`config.mk`:
```
export PLATFORM = ihp-sg13g2
export DESIGN_NAME = branch_resolve_unit
export DESIGN_NICKNAME = d
export VERILOG_FILES = /design/src/rtl/branch_pkg.sv /design/src/rtl/branch_history_table.sv /design/src/rtl/branch_resolve_unit.sv
export SDC_FILE = /design/constraint.sdc
export NUM_CORES = 1
export LEC_CHECK = 0
export ABC_AREA = 1
export BUFFER_PORTS_ARGS = -buffer_cell sg13g2_buf_2
export CAP_MARGIN = 15
export CORE_MARGIN = 20
export CORE_UTILIZATION = 60
export CTS_CLUSTER_SIZE = 6
export DETAILED_ROUTE_END_ITERATION = 12
export PLACE_DENSITY = 0.89
export RECOVER_POWER = 100
export REMOVE_ABC_BUFFERS = 1
export SLEW_MARGIN = 5
export SYNTH_ARGS = -nofsm -noshare
export SYNTH_HDL_FRONTEND = slang
export SYNTH_SLANG_ARGS = --single-unit
```
`constraint.sdc`:
```
create_clock -name clk -period 4.1 [get_ports clk]
set_clock_uncertainty 0.1 [all_clocks]
set_input_delay 0.205 -clock clk [delete_from_list [all_inputs] [get_ports clk]]
set_output_delay 0.205 -clock clk [all_outputs]
set_load 0.01 [all_outputs]
```
`src/rtl/branch_pkg.sv`:
```
// Shared types for the execute-stage branch resolver.
//  branch_type_e : funct3 codes of the six conditional branches
//  bht_ctr_t     : 2-bit saturating predictor counter, SNT/WNT/WT/ST
//  ctrNext       : saturating counter step toward the resolved direction
package branch_pkg;

  typedef enum logic [2:0] {
    BEQ  = 3'b000,
    BNE  = 3'b001,
    BLT  = 3'b100,
    BGE  = 3'b101,
    BLTU = 3'b110,
    BGEU = 3'b111
  } branch_type_e;

  typedef logic [1:0] bht_ctr_t;

  localparam bht_ctr_t SNT = 2'b00;
  localparam bht_ctr_t WNT = 2'b01;
  localparam bht_ctr_t WT  = 2'b10;
  localparam bht_ctr_t ST  = 2'b11;

  localparam bht_ctr_t BHT_RESET_VAL = WNT;

  // Move one step toward the resolved direction, clamping at SNT/ST.
  function automatic bht_ctr_t ctrNext(input bht_ctr_t ctr, input logic taken);
    bht_ctr_t res;
    res = ctr;
    if (taken) begin
      if (ctr != ST) res = ctr + 2'd1;
    end else begin
      if (ctr != SNT) res = ctr - 2'd1;
    end
    return res;
  endfunction

endpackage

```
`src/rtl/branch_history_table.sv`:
```
// PC-indexed table of 2-bit predictor counters.
//  clk, reset : clock, synchronous active-high reset (all entries -> WNT)
//  rdIdx      : lookup index (fetch side), async read
//  rdTaken    : counter MSB at rdIdx, pre-update on same-cycle write
//  wrIdx      : update index (execute side)
//  wrTaken    : resolved direction used to train the counter
//  we         : update enable
module branch_history_table
  import branch_pkg::*;
#(
  parameter int unsigned ENTRIES = 64
) (
  input  logic                       clk,
  input  logic                       reset,
  input  logic [$clog2(ENTRIES)-1:0] rdIdx,
  output logic                       rdTaken,
  input  logic [$clog2(ENTRIES)-1:0] wrIdx,
  input  logic                       wrTaken,
  input  logic                       we
);

  bht_ctr_t ctrArray [ENTRIES];

  // Reset wins over a pending update in the same cycle.
  always_ff @(posedge clk) begin
    if (reset) begin
      for (int i = 0; i < int'(ENTRIES); i++) ctrArray[i] <= BHT_RESET_VAL;
    end else if (we) begin
      ctrArray[wrIdx] <= ctrNext(ctrArray[wrIdx], wrTaken);
    end
  end

  // Async read sees the stored value, so a same-cycle write is not forwarded.
  assign rdTaken = ctrArray[rdIdx][1];

endmodule

```
`src/rtl/branch_resolve_unit.sv`:
```
// Execute-stage branch resolver with a 2-bit dynamic predictor.
// Optional feature macro: BRU_PERF_CNT_EN (branch / mispredict perf counters).
//  clk, reset      : clock, synchronous active-high reset
//  PCF / PredTakenF: fetch-side lookup PC and its prediction
//  PredTakenE      : prediction carried down to E
//  BranchE, JumpE  : E instruction class; StallE holds E
//  TypeBranchE     : funct3 of the E branch
//  SrcAE, SrcBE    : forwarded operands
//  PCE, PCTargetE, PCPlus4E : E PC, taken target, fall-through
//  NeedBranchE, MispredictE, RedirectPCE, IllegalBranchE : combinational resolution
//  BranchCnt, MispredCnt : perf counters (tied to 0 without BRU_PERF_CNT_EN)
module branch_resolve_unit
  import branch_pkg::*;
#(
  parameter int unsigned XLEN        = 32,
  parameter int unsigned BHT_ENTRIES = 64,
  parameter int unsigned INDEX_LSB   = 2,
  parameter int unsigned PERF_CNT_W  = 32
) (
  input  logic                  clk,
  input  logic                  reset,
  input  logic [XLEN-1:0]       PCF,
  output logic                  PredTakenF,
  input  logic                  PredTakenE,
  input  logic                  BranchE,
  input  logic                  JumpE,
  input  logic                  StallE,
  input  logic [2:0]            TypeBranchE,
  input  logic [XLEN-1:0]       SrcAE,
  input  logic [XLEN-1:0]       SrcBE,
  input  logic [XLEN-1:0]       PCE,
  input  logic [XLEN-1:0]       PCTargetE,
  input  logic [XLEN-1:0]       PCPlus4E,
  output logic                  NeedBranchE,
  output logic                  MispredictE,
  output logic [XLEN-1:0]       RedirectPCE,
  output logic                  IllegalBranchE,
  output logic [PERF_CNT_W-1:0] BranchCnt,
  output logic [PERF_CNT_W-1:0] MispredCnt
);

  localparam int unsigned IDX_W = $clog2(BHT_ENTRIES);

  logic condRaw;
  logic cond;
  logic updateEn;
  logic unusedPcBits;

  // Branch condition from funct3; reserved encodings never take.
  always_comb begin
    condRaw = 1'b0;
    case (TypeBranchE)
      BEQ:     condRaw = (SrcAE == SrcBE);
      BNE:     condRaw = (SrcAE != SrcBE);
      BLT:     condRaw = ($signed(SrcAE) <  $signed(SrcBE));
      BGE:     condRaw = ($signed(SrcAE) >= $signed(SrcBE));
      BLTU:    condRaw = (SrcAE <  SrcBE);
      BGEU:    condRaw = (SrcAE >= SrcBE);
      default: condRaw = 1'b0;
    endcase
  end

  // Gating by BranchE keeps a don't-care funct3 from leaking into outputs or state.
  assign cond           = BranchE & condRaw;
  assign IllegalBranchE = BranchE & (TypeBranchE[2:1] == 2'b01);
  assign NeedBranchE    = cond | JumpE;
  assign MispredictE    = BranchE & ~StallE & (cond != PredTakenE) & ~IllegalBranchE;
  assign RedirectPCE    = cond ? PCTargetE : PCPlus4E;
  assign updateEn       = BranchE & ~StallE & ~IllegalBranchE;

  // Only the index field of each PC feeds the table.
  assign unusedPcBits = ^{PCF, PCE};

  branch_history_table #(
    .ENTRIES (BHT_ENTRIES)
  ) u_bht (
    .clk     (clk),
    .reset   (reset),
    .rdIdx   (PCF[INDEX_LSB +: IDX_W]),
    .rdTaken (PredTakenF),
    .wrIdx   (PCE[INDEX_LSB +: IDX_W]),
    .wrTaken (cond),
    .we      (updateEn)
  );

`ifdef BRU_PERF_CNT_EN
  // Free-running perf counters, wrapping naturally at full width.
  always_ff @(posedge clk) begin
    if (reset) begin
      BranchCnt  <= '0;
      MispredCnt <= '0;
    end else begin
      if (updateEn)    BranchCnt  <= BranchCnt  + PERF_CNT_W'(1);
      if (MispredictE) MispredCnt <= MispredCnt + PERF_CNT_W'(1);
    end
  end
`else
  assign BranchCnt  = '0;
  assign MispredCnt = '0;
`endif

endmodule
```
==> flow_summary.ini, run 1 <==
[sta]
maxSlewViolCount = 0
rsz0062_at_grt = no
drv_fanout = 1
relSlewSlack = 0.7966
setup_ws_ns = 1.167
setup_viol = 0
tns_ns = 0
finalCriticalPeriod_ns = 2.933
finalHoldViolations = 0
max_freq_mhz = 340.9
worst_pin_slew_ns = 0.5100
fin_crit_sh = 0.7154
worst_hold_slack_ns = 0.04605

[finish]
nFillCells = 1448
final_util = 0.7205
layout-drive-gt1-share = 0.2468
antenna_cells = 0
multi_input_area_mm2 = 0.009259
area.growth.synth_to_final_pct = 17.50
nNetsFinal = 1905
largest_reg_flops = 128
design_area_mm2 = 0.02118
largest-register = u_bht.ctrArray
top_regs = u_bht.ctrArray (128)
seq_area_mm2 = 0.006271

[place]
postPlaceCellArea_mm2 = 0.02011
dp_hpwl_um = 35500
port_buffers = 184
place_congestion = 0.6069
place_ws_ns = 1.329

[floorplanning]
placeableCoreArea_mm2 = 0.02939
io_pins = 301
initial_core_util = 0.6132
rows = 45
taps = 0
dieArea_mm2 = 0.04551
die_height_um = 213.3
die_x_um = 213.3

[status]
violations = max-fanout violations
status = finished, violations left

[logic_synthesis]
synthCells = 1324
ys_types = 36
synthFlopType = dfrbpq_1
seq_area_frac_synth = 0.3479
synth.avg_cell_area_um2 = 13.61
syn-cell-area_mm2 = 0.01802
yosys_warnings = 1
synth.ff_latch_count = 128

[global_routing]
antenna_found_initial = 0
first_global_vias = 9297
gr-total-overflow = 0
grt_pass1_wl_um = 66000
grt_use_total = 0.1275
grt_max_degree = 17

[hold_path]
holdPathStages = 4
holdCritStartpoint = reset
hold_class = primary input to flop

[clock_tree]
clockBufferDepth = 3
post_cts_resized = 0
cts_hold_buf = 0
postCtsSetupBuffers = 0
insertion_delay_ns = 0.37
cts_buffers = 49
root_buffer = buf_8
clkSinkCount = 128
cts_tree = done
path_clk_slew_ns = 0.02
htree_levels = 5

[routing]
ant_nets = 0
drc_errors = 0
drt_iter0_drc = 627
vias = 9598
totalWireLength_um = 44500
first_pass_iters = 4
drt-metal2-wl_um = 21110
routedWlPerCell_um = 26.15
post_drt_via_cell_ratio = 5.639
wl_metal3_um = 20150
route.metal4.wl_um = 3173

[critical_path]
critPathKind = primary input to primary output
worstPathArrival_ns = 2.63
critPathRequiredTime_ns = 3.80
crit_path_start_kind = primary input
reg2regPathDepth = 15
endpoint_kind = primary output
crit_fanout = 8
startpoint = SrcBE[26]
rr_startpoint = u_bht.ctrArray[40][0]

[pwr]
p_per_area_mw_per_mm2 = 168.3
p_leak_nw = 647.4
ir_drop_uv = 4986

[flow_run]
cap_violations = 0
-- power by group --
group	internal [W]	switching, W	total [W]
Combinational	0.000129	0.000215	0.000344
Clock	0.00115	0.000461	0.00162
Sequential	0.00160	0.000000847	0.00161
Total	0.00289	0.000676	0.00356
-- synth_stat cells, types with 7 or more instances --
cell | number | area, um^2
o21ai_1 | 31 | 281.2
a21oi_1 | 53 | 480.8
a221oi_1 | 8 | 116.1
nor2b_2 | 125 | 1588
nand4_1 | 9 | 97.98
nand2b_1 | 71 | 644.1
dfrbpq_1 | 128 | 6271
and2_1 | 13 | 117.9
inv_1 | 88 | 479.0
buf_1 | 87 | 631.4
nor3_1 | 10 | 90.72
mux2_1 | 33 | 598.8
nand2_2 | 151 | 1644
inv_2 | 14 | 101.6
nor2b_1 | 15 | 136.1
inv_4 | 7 | 76.20
nand2_1 | 160 | 1161
nor2_2 | 7 | 76.20
buf_16 | 14 | 635.0
nor4_1 | 7 | 76.20
a22oi_1 | 67 | 726.9
nor2_1 | 163 | 1183
nand3_1 | 24 | 217.7
-- critical path: stages --
cell,delay [ns]
buf_2,0.06
inv_4,0.03
nand2_2,0.04
o21ai_1,0.05
a21oi_1,0.10
nand3_1,0.14
nor4_1,0.28
nand2_2,0.08
nor2_1,0.10
nand2_1,0.09
nand2_2,0.04
nand2_1,0.08
nand3_1,0.07
nand3_1,0.19
nand2_1,0.17
buf_1,0.17
buf_1,0.18
buf_1,0.23
mux2_1,0.21
buf_1,0.10
-- cell usage in the layout (no fill, tap or decap), types with 4 or more instances in the layout --
| cell | instances |
|---|---|
| nand2_1 | 219 |
| nor2_1 | 164 |
| buf_2 | 152 |
| dfrbpq_1 | 128 |
| tiehi | 128 |
| buf_1 | 99 |
| nand2_2 | 92 |
| inv_1 | 90 |
| nor2b_2 | 88 |
| nand2b_1 | 71 |
| a22oi_1 | 67 |
| tielo | 64 |
| a21oi_1 | 54 |
| nor2b_1 | 52 |
| mux2_1 | 33 |
| buf_8 | 33 |
| o21ai_1 | 31 |
| nand3_1 | 24 |
| buf_16 | 16 |
| and2_1 | 13 |
| inv_2 | 12 |
| nor3_1 | 10 |
| nor4_1 | 9 |
| nand4_1 | 9 |
| a221oi_1 | 8 |
| inv_4 | 7 |
| nor2_2 | 6 |
| nor3_2 | 5 |
| a21oi_2 | 4 |
| a21o_1 | 4 |
-- layer usage --
| metal | up-vias | global-route usage | part of all wire |
|---|---|---|---|
| Metal5 | - | 0.0001540 | 0.0015 |
| Metal4 | 12 | 0.01129 | 0.071 |
| Metal3 | 486 | 0.2011 | 0.45 |
| Metal2 | 4254 | 0.3107 | 0.47 |
| Metal1 | 4846 | - | - |
-- final cells by class --
type | instances | share of cell area
repair buffers | 251 | 0.09904
inverters | 109 | 0.03084
multi-input cells | 973 | 0.4372
clock buffers | 49 | 0.07102
tie cells | 192 | 0.06580
flip-flops and latches | 128 | 0.2961
-- logic make-up after synthesis --
kind of cell,share of synthesized area
other,0.0008054
AND/OR/NAND/NOR,0.4039
AO/OA/AOI/OAI,0.09591
buffers and inverters,0.1166
flip-flops,0.3479
XOR/XNOR,0.001611
multiplexers,0.03322
-- worst paths after layout --
kind / endpoint / slack [ns]
setup / recovery: RedirectPCE[3] / 1.17
hold / removal: u_bht.ctrArray[54][1] / 0.05
setup reg to reg: u_bht.ctrArray[7][1] / 1.69
hold reg to reg: u_bht.ctrArray[53][1] / 0.20
-- metrics by stage --
stage	power [W]	std cells
after detailed placement	0.001959	1653
final	0.003565	1702
after global routing	0.003659	1702
after CTS	0.003568	1702
after floorplan	0.001812	1402
after global placement	0.001952	1653
Power figures use the tool's default switching activity.
==> run 2: changes to the inputs <==
- ABC_AREA: 1 -> 0
- CORE_UTILIZATION: 60 -> 55
- PLACE_DENSITY: 0.89 -> 0.83
- clock period: 4.1 -> 2.9 ns (I/O delays scaled with it)
==> run 2 against run 1 <==
Effect of this change: cell count down 16%; largest cell class unchanged; register-to-register slack worse by 1.3 ns; global-route usage down 1.3 points; sequential share of layout area down 0.16 points; wire length down 5.6%; the run still ends with max-fanout violations unresolved; power up 43%; non-clock buffer count up 17; highest routed layer unchanged.
==> flow_summary.ini, run 2 <==
[critical_path]
worstPathArrival_ns = 2.40
cp_common_cell = nand4_1
critPathKind = primary input to primary output
critical_path_buf_inv_count = 4
crit_path_start_kind = primary input
path_cells = buf_2, xor2_1, nor4_2, nand4_1, nor4_2, nand4_1, nand4_1, or4_1, a21oi_1, nor3_1, buf_8, buf_2, mux2_1, buf_1
path_delay_family = simple AND/OR/NAND/NOR gates
crit_fanout = 8
cpMaxStageDelayCell = nor3_1
critPathRequiredTime_ns = 2.65
cpPeakStageDelay_ns = 0.32
endpoint_kind = primary output

[finish]
nNetsFinal = 1625
multi_input_area_mm2 = 0.009660
design_area_mm2 = 0.02129
antenna_cells = 0
mostFrequentLayoutCells = 183 x mux2_1, 162 x buf_2, 128 x dfrbpq_1, 128 x tiehi, 103 x nor2b_1
largest_reg_flops = 128
layout-drive-gt1-share = 0.1547
top_regs = u_bht.ctrArray (128)
largest-register = u_bht.ctrArray
final_common_cell = mux2_1
seq_area_mm2 = 0.006271
nFillCells = 1428
final_cell_count_no_fill = 1422
area.growth.synth_to_final_pct = 21.89

[floorplanning]
io_pins = 301
dieArea_mm2 = 0.04762
die_x_um = 218.2
placeableCoreArea_mm2 = 0.03088
initial_core_util = 0.5656
die_height_um = 218.2
taps = 0
rows = 46

[clock_tree]
clockBufferDepth = 3
cts_tree = done
htree_levels = 5
post_cts_resized = 0
root_buffer = buf_8
insertion_delay_ns = 0.37
postCtsSetupBuffers = 0
clkSinkCount = 128
path_clk_slew_ns = 0.02
cts_hold_buf = 0
cts_buffers = 49

[place]
dp_hpwl_um = 33710
place_ws_ns = 0.2373
dpl.cell_count = 1373
postPlaceCellArea_mm2 = 0.01987
place_congestion = 0.6496
port_buffers = 184

[logic_synthesis]
seq_area_frac_synth = 0.3590
synthCells = 1051
synth_top_cell_by_area = dfrbpq_1
synth.ff_latch_count = 128
synth.avg_cell_area_um2 = 16.62
synthTopCellsByArea = dfrbpq_1 36%, mux2_1 19%, mux4_1 7.6%
yosysMostFrequentCell = mux2_1
ys_types = 32
synth_top_cell_area_share = 0.3590
ys_top_cells_by_count = 183 x mux2_1, 128 x dfrbpq_1, 103 x nor2b_1
syn-cell-area_mm2 = 0.01747
synthFlopType = dfrbpq_1
yosys_warnings = 1

[routing]
vias = 8471
totalWireLength_um = 42000
routedWlPerCell_um = 29.54
drt_iter0_drc = 528
ant_nets = 0
post_drt_via_cell_ratio = 5.957
drc_errors = 0
first_pass_iters = 5

[pwr]
p_per_area_mw_per_mm2 = 239.8
finalPower_w = 0.005105
p_leak_nw = 744.8
ir_drop_uv = 8148

[hold_path]
hold_class = primary input to flop

[global_routing]
gr-total-overflow = 0
grt_pass1_wl_um = 62550
first_global_vias = 8504
grt_use_total = 0.1146
antenna_found_initial = 0
grt_max_degree = 17

[flow_run]
cap_violations = 0

[sta]
finalHoldViolations = 0
setup_viol = 0
relSlewSlack = 0.8127
finalCriticalPeriod_ns = 2.640
max_freq_mhz = 378.8
rsz0062_at_grt = no
worst_pin_slew_ns = 0.4695
setup_ws_ns = 0.2598
fin_crit_sh = 0.9104
drv_fanout = 1
maxSlewViolCount = 0

[status]
status = finished, violations left
violations = max-fanout violations
## run 2: kinds of logic after synthesis
group | after synthesis | share of synthesized area
AOI/OAI and AO/OA | 96 | 0.05532
xor gates and xnor gates | 17 | 0.01413
buffers and inverters | 164 | 0.08715
DFF | 128 | 0.3590
muxes | 218 | 0.2664
other | 2 | 0.0008310
and+or+nand+nor | 426 | 0.2171
## run 2: metrics by stage
step | utilization | TNS (ns) | hold WS (ns)
after floorplan | - | -18.77 | 0.2018
after global placement | 0.6435 | 0 | 0.2826
after detailed placement | 0.6435 | 0 | 0.2853
after CTS | 0.6922 | 0 | 0.009432
after global routing | 0.6894 | 0 | 0.03224
final | 0.6894 | 0 | 0.01779
## run 2: cell type report
type / instances / area share
clock buffers: 49 / 0.07065
inverters: 28 / 0.007159
multi-input cells: 757 / 0.4537
flip-flops and latches: 128 / 0.2945
tie cells: 192 / 0.06545
repair buffers: 268 / 0.1085
## run 2: path summary, 6_finish.rpt
check                        start                    end  slack [ns]  cells after the start
min reg2reg  u_bht.ctrArray[37][0]  u_bht.ctrArray[37][0]        0.30                      2
max                      SrcAE[26]        RedirectPCE[13]        0.26                     14
max reg2reg  u_bht.ctrArray[29][1]  u_bht.ctrArray[31][0]        0.44                     12
min                          reset  u_bht.ctrArray[30][1]        0.02                      3
## run 2: worst register-to-register path: stages, from the launching register on
cell and delay, ns:
dfrbpq_1 0.18, mux4_1 0.24, nand4_1 0.07, o21ai_1 0.06
nor4_1 0.22, nand4_1 0.34, a21oi_1 0.20, nand2b_1 0.11
nor2_1 0.03, or4_1 0.22, buf_1 0.20, buf_1 0.21
mux2_1 0.16
## run 2: power by group
part / total (W) / internal [W] / switching, W
Clock: 0.00229 / 0.00163 / 0.000653
Combinational: 0.000549 / 0.000245 / 0.000304
Sequential: 0.00227 / 0.00227 / 0.00000129
## run 2: per-layer routing
layer,global-route usage,vias up,wire length (um)
Metal5,0,-,75
Metal4,0.004060,7,2244
Metal3,0.1890,330,19670
Metal2,0.2751,3871,20010
Metal1,-,4263,-
==> run 3: changes to the inputs <==
- CORE_MARGIN: 20 -> 25
- RECOVER_POWER: 100 -> default
==> run 3 against run 2 <==
Effect of this change: the flow still finishes with violations (max-fanout violations); sequential power about the same; final area up 0.28%; cell count up 0.49%; worst hold slack better by 0.11 ns; non-clock buffer count up 7; critical endpoint is now RedirectPCE[19]; largest power group unchanged; highest routed layer unchanged.
==> flow_summary.ini, run 3 (synthesis results as in run 2) <==
[sta]
drv_fanout = 1
rsz0062_at_grt = no
maxSlewViolCount = 0
finalCriticalPeriod_ns = 2.580
fin_crit_sh = 0.8895
relSlewSlack = 0.7873
max_freq_mhz = 387.7
worst_hold_slack_ns = 0.1321
finalHoldViolations = 0
worst_pin_slew_ns = 0.5334
tns_ns = 0
setup_viol = 0

[finish]
antenna_cells = 0
final_common_cell = buf_2
area.growth.synth_to_final_pct = 22.23
final_cell_count_no_fill = 1429
nNetsFinal = 1632
top_regs = u_bht.ctrArray (128)
layout-drive-gt1-share = 0.1728
mostFrequentLayoutCells = 193 x buf_2, 183 x mux2_1, 128 x dfrbpq_1, 128 x tiehi, 103 x nor2b_1
largest_reg_flops = 128
nFillCells = 1477
largest-register = u_bht.ctrArray

[routing]
drc_errors = 0
post_drt_via_cell_ratio = 5.946
totalWireLength_um = 43950
first_pass_iters = 4
ant_nets = 0
vias = 8497
drt_iter0_drc = 647
routedWlPerCell_um = 30.76

[floorplanning]
io_pins = 301
placeableCoreArea_mm2 = 0.03088
taps = 0
dieArea_mm2 = 0.05208
initial_core_util = 0.5656
die_x_um = 228.2
die_height_um = 228.2
rows = 46

[critical_path]
critPathKind = primary input to primary output
path_delay_family = simple AND/OR/NAND/NOR gates
cp_common_cell = buf_2
crit_path_start_kind = primary input
critPathRequiredTime_ns = 2.65
endpoint_kind = primary output
reg2reg_slack_ns = 0.57
cpMaxStageDelayCell = nor3_1
cpPeakStageDelay_ns = 0.36
crit_fanout = 8
critical_path_buf_inv_count = 3
worstPathArrival_ns = 2.33
path_cells = buf_2, nor2b_1, nor4_2, nand4_1, nor2_1, nand4_1, a21oi_1, or4_1, a21oi_1, nor3_1, buf_2, mux2_1, buf_2

[clock_tree]
postCtsSetupBuffers = 0
root_buffer = buf_8
clkSinkCount = 128
insertion_delay_ns = 0.37
path_clk_slew_ns = 0.02
cts_hold_buf = 0
cts_buffers = 49
htree_levels = 5
post_cts_resized = 0
cts_tree = done
clockBufferDepth = 3

[status]
status = finished, violations left
violations = max-fanout violations

[global_routing]
antenna_found_initial = 0
first_global_vias = 8599
grt_pass1_wl_um = 64620
grt_max_degree = 17
grt_use_total = 0.1097
gr-total-overflow = 0

[pwr]
finalPower_w = 0.005120
p_leak_nw = 731.2
ir_drop_uv = 6094
p_per_area_mw_per_mm2 = 239.8

[place]
dp_hpwl_um = 35390
dpl.cell_count = 1380
port_buffers = 184
place_congestion = 0.6662

[hold_path]
hold_class = primary input to flop

[flow_run]
cap_violations = 0
-- run 3: cell types whose count changed in the layout (fill, tap and decap cells not counted) --
| cell | change |
|---|---|
| buf_1 | -20 |
| buf_2 | +31 |
| buf_4 | -2 |
| buf_8 | -2 |
-- run 3: worst paths after layout --
check                             start               endpoint  depth (start not counted)
hold reg to reg   u_bht.ctrArray[47][0]  u_bht.ctrArray[47][0]                          2
hold / removal                   PCE[7]  u_bht.ctrArray[56][0]                          4
setup reg to reg  u_bht.ctrArray[51][1]   u_bht.ctrArray[7][0]                         13
setup / recovery              SrcBE[27]        RedirectPCE[19]                         13
-- run 3: final cells by class --
| type | instances | area (um^2) | share of cell area |
|---|---|---|---|
| multi-input combinational | 757 | 9660 | 0.4525 |
| tie | 192 | 1393 | 0.06527 |
| inverter | 28 | 152.4 | 0.007139 |
| sequential | 128 | 6271 | 0.2937 |
| clock buffer | 49 | 1504 | 0.07045 |
| timing repair buffer | 275 | 2370 | 0.1110 |
-- run 3: tightest hold or removal path, delay by kind of cell --
kind,cells,cell delay [ns]
AND/OR/NAND/NOR,2,0.20
multiplexers,1,0.11
buffers and inverters,1,0.09
-- run 3: metrics by stage --
step / worst slack (ns) / util / area [um^2]
6_report: 0.3205 / 0.6914 / 21350
2_1_floorplan: -0.4424 / - / 17480
3_3_place_gp: 0.3362 / 0.6424 / 19840
4_1_cts: 0.3100 / 0.6914 / 21350
3_5_place_dp: 0.2455 / 0.6427 / 19850
5_1_grt: 0.008236 / 0.6914 / 21350
-- run 3: where the power goes --
| part | total, W | internal, W | switching, W |
|---|---|---|---|
| Clock | 0.00229 | 0.00163 | 0.000658 |
| Sequential | 0.00227 | 0.00227 | 0.00000136 |
| Combinational | 0.000559 | 0.000251 | 0.000308 |
-- run 3: routing by layer --
| metal | wire (um) | GRT usage | vias up |
|---|---|---|---|
| Metal1 | - | - | 4289 |
| Metal4 | 1735 | 0.001522 | 5 |
| Metal2 | 21600 | 0.2648 | 3935 |
| Metal5 | 32 | 0 | - |
| Metal3 | 20580 | 0.1812 | 268 |
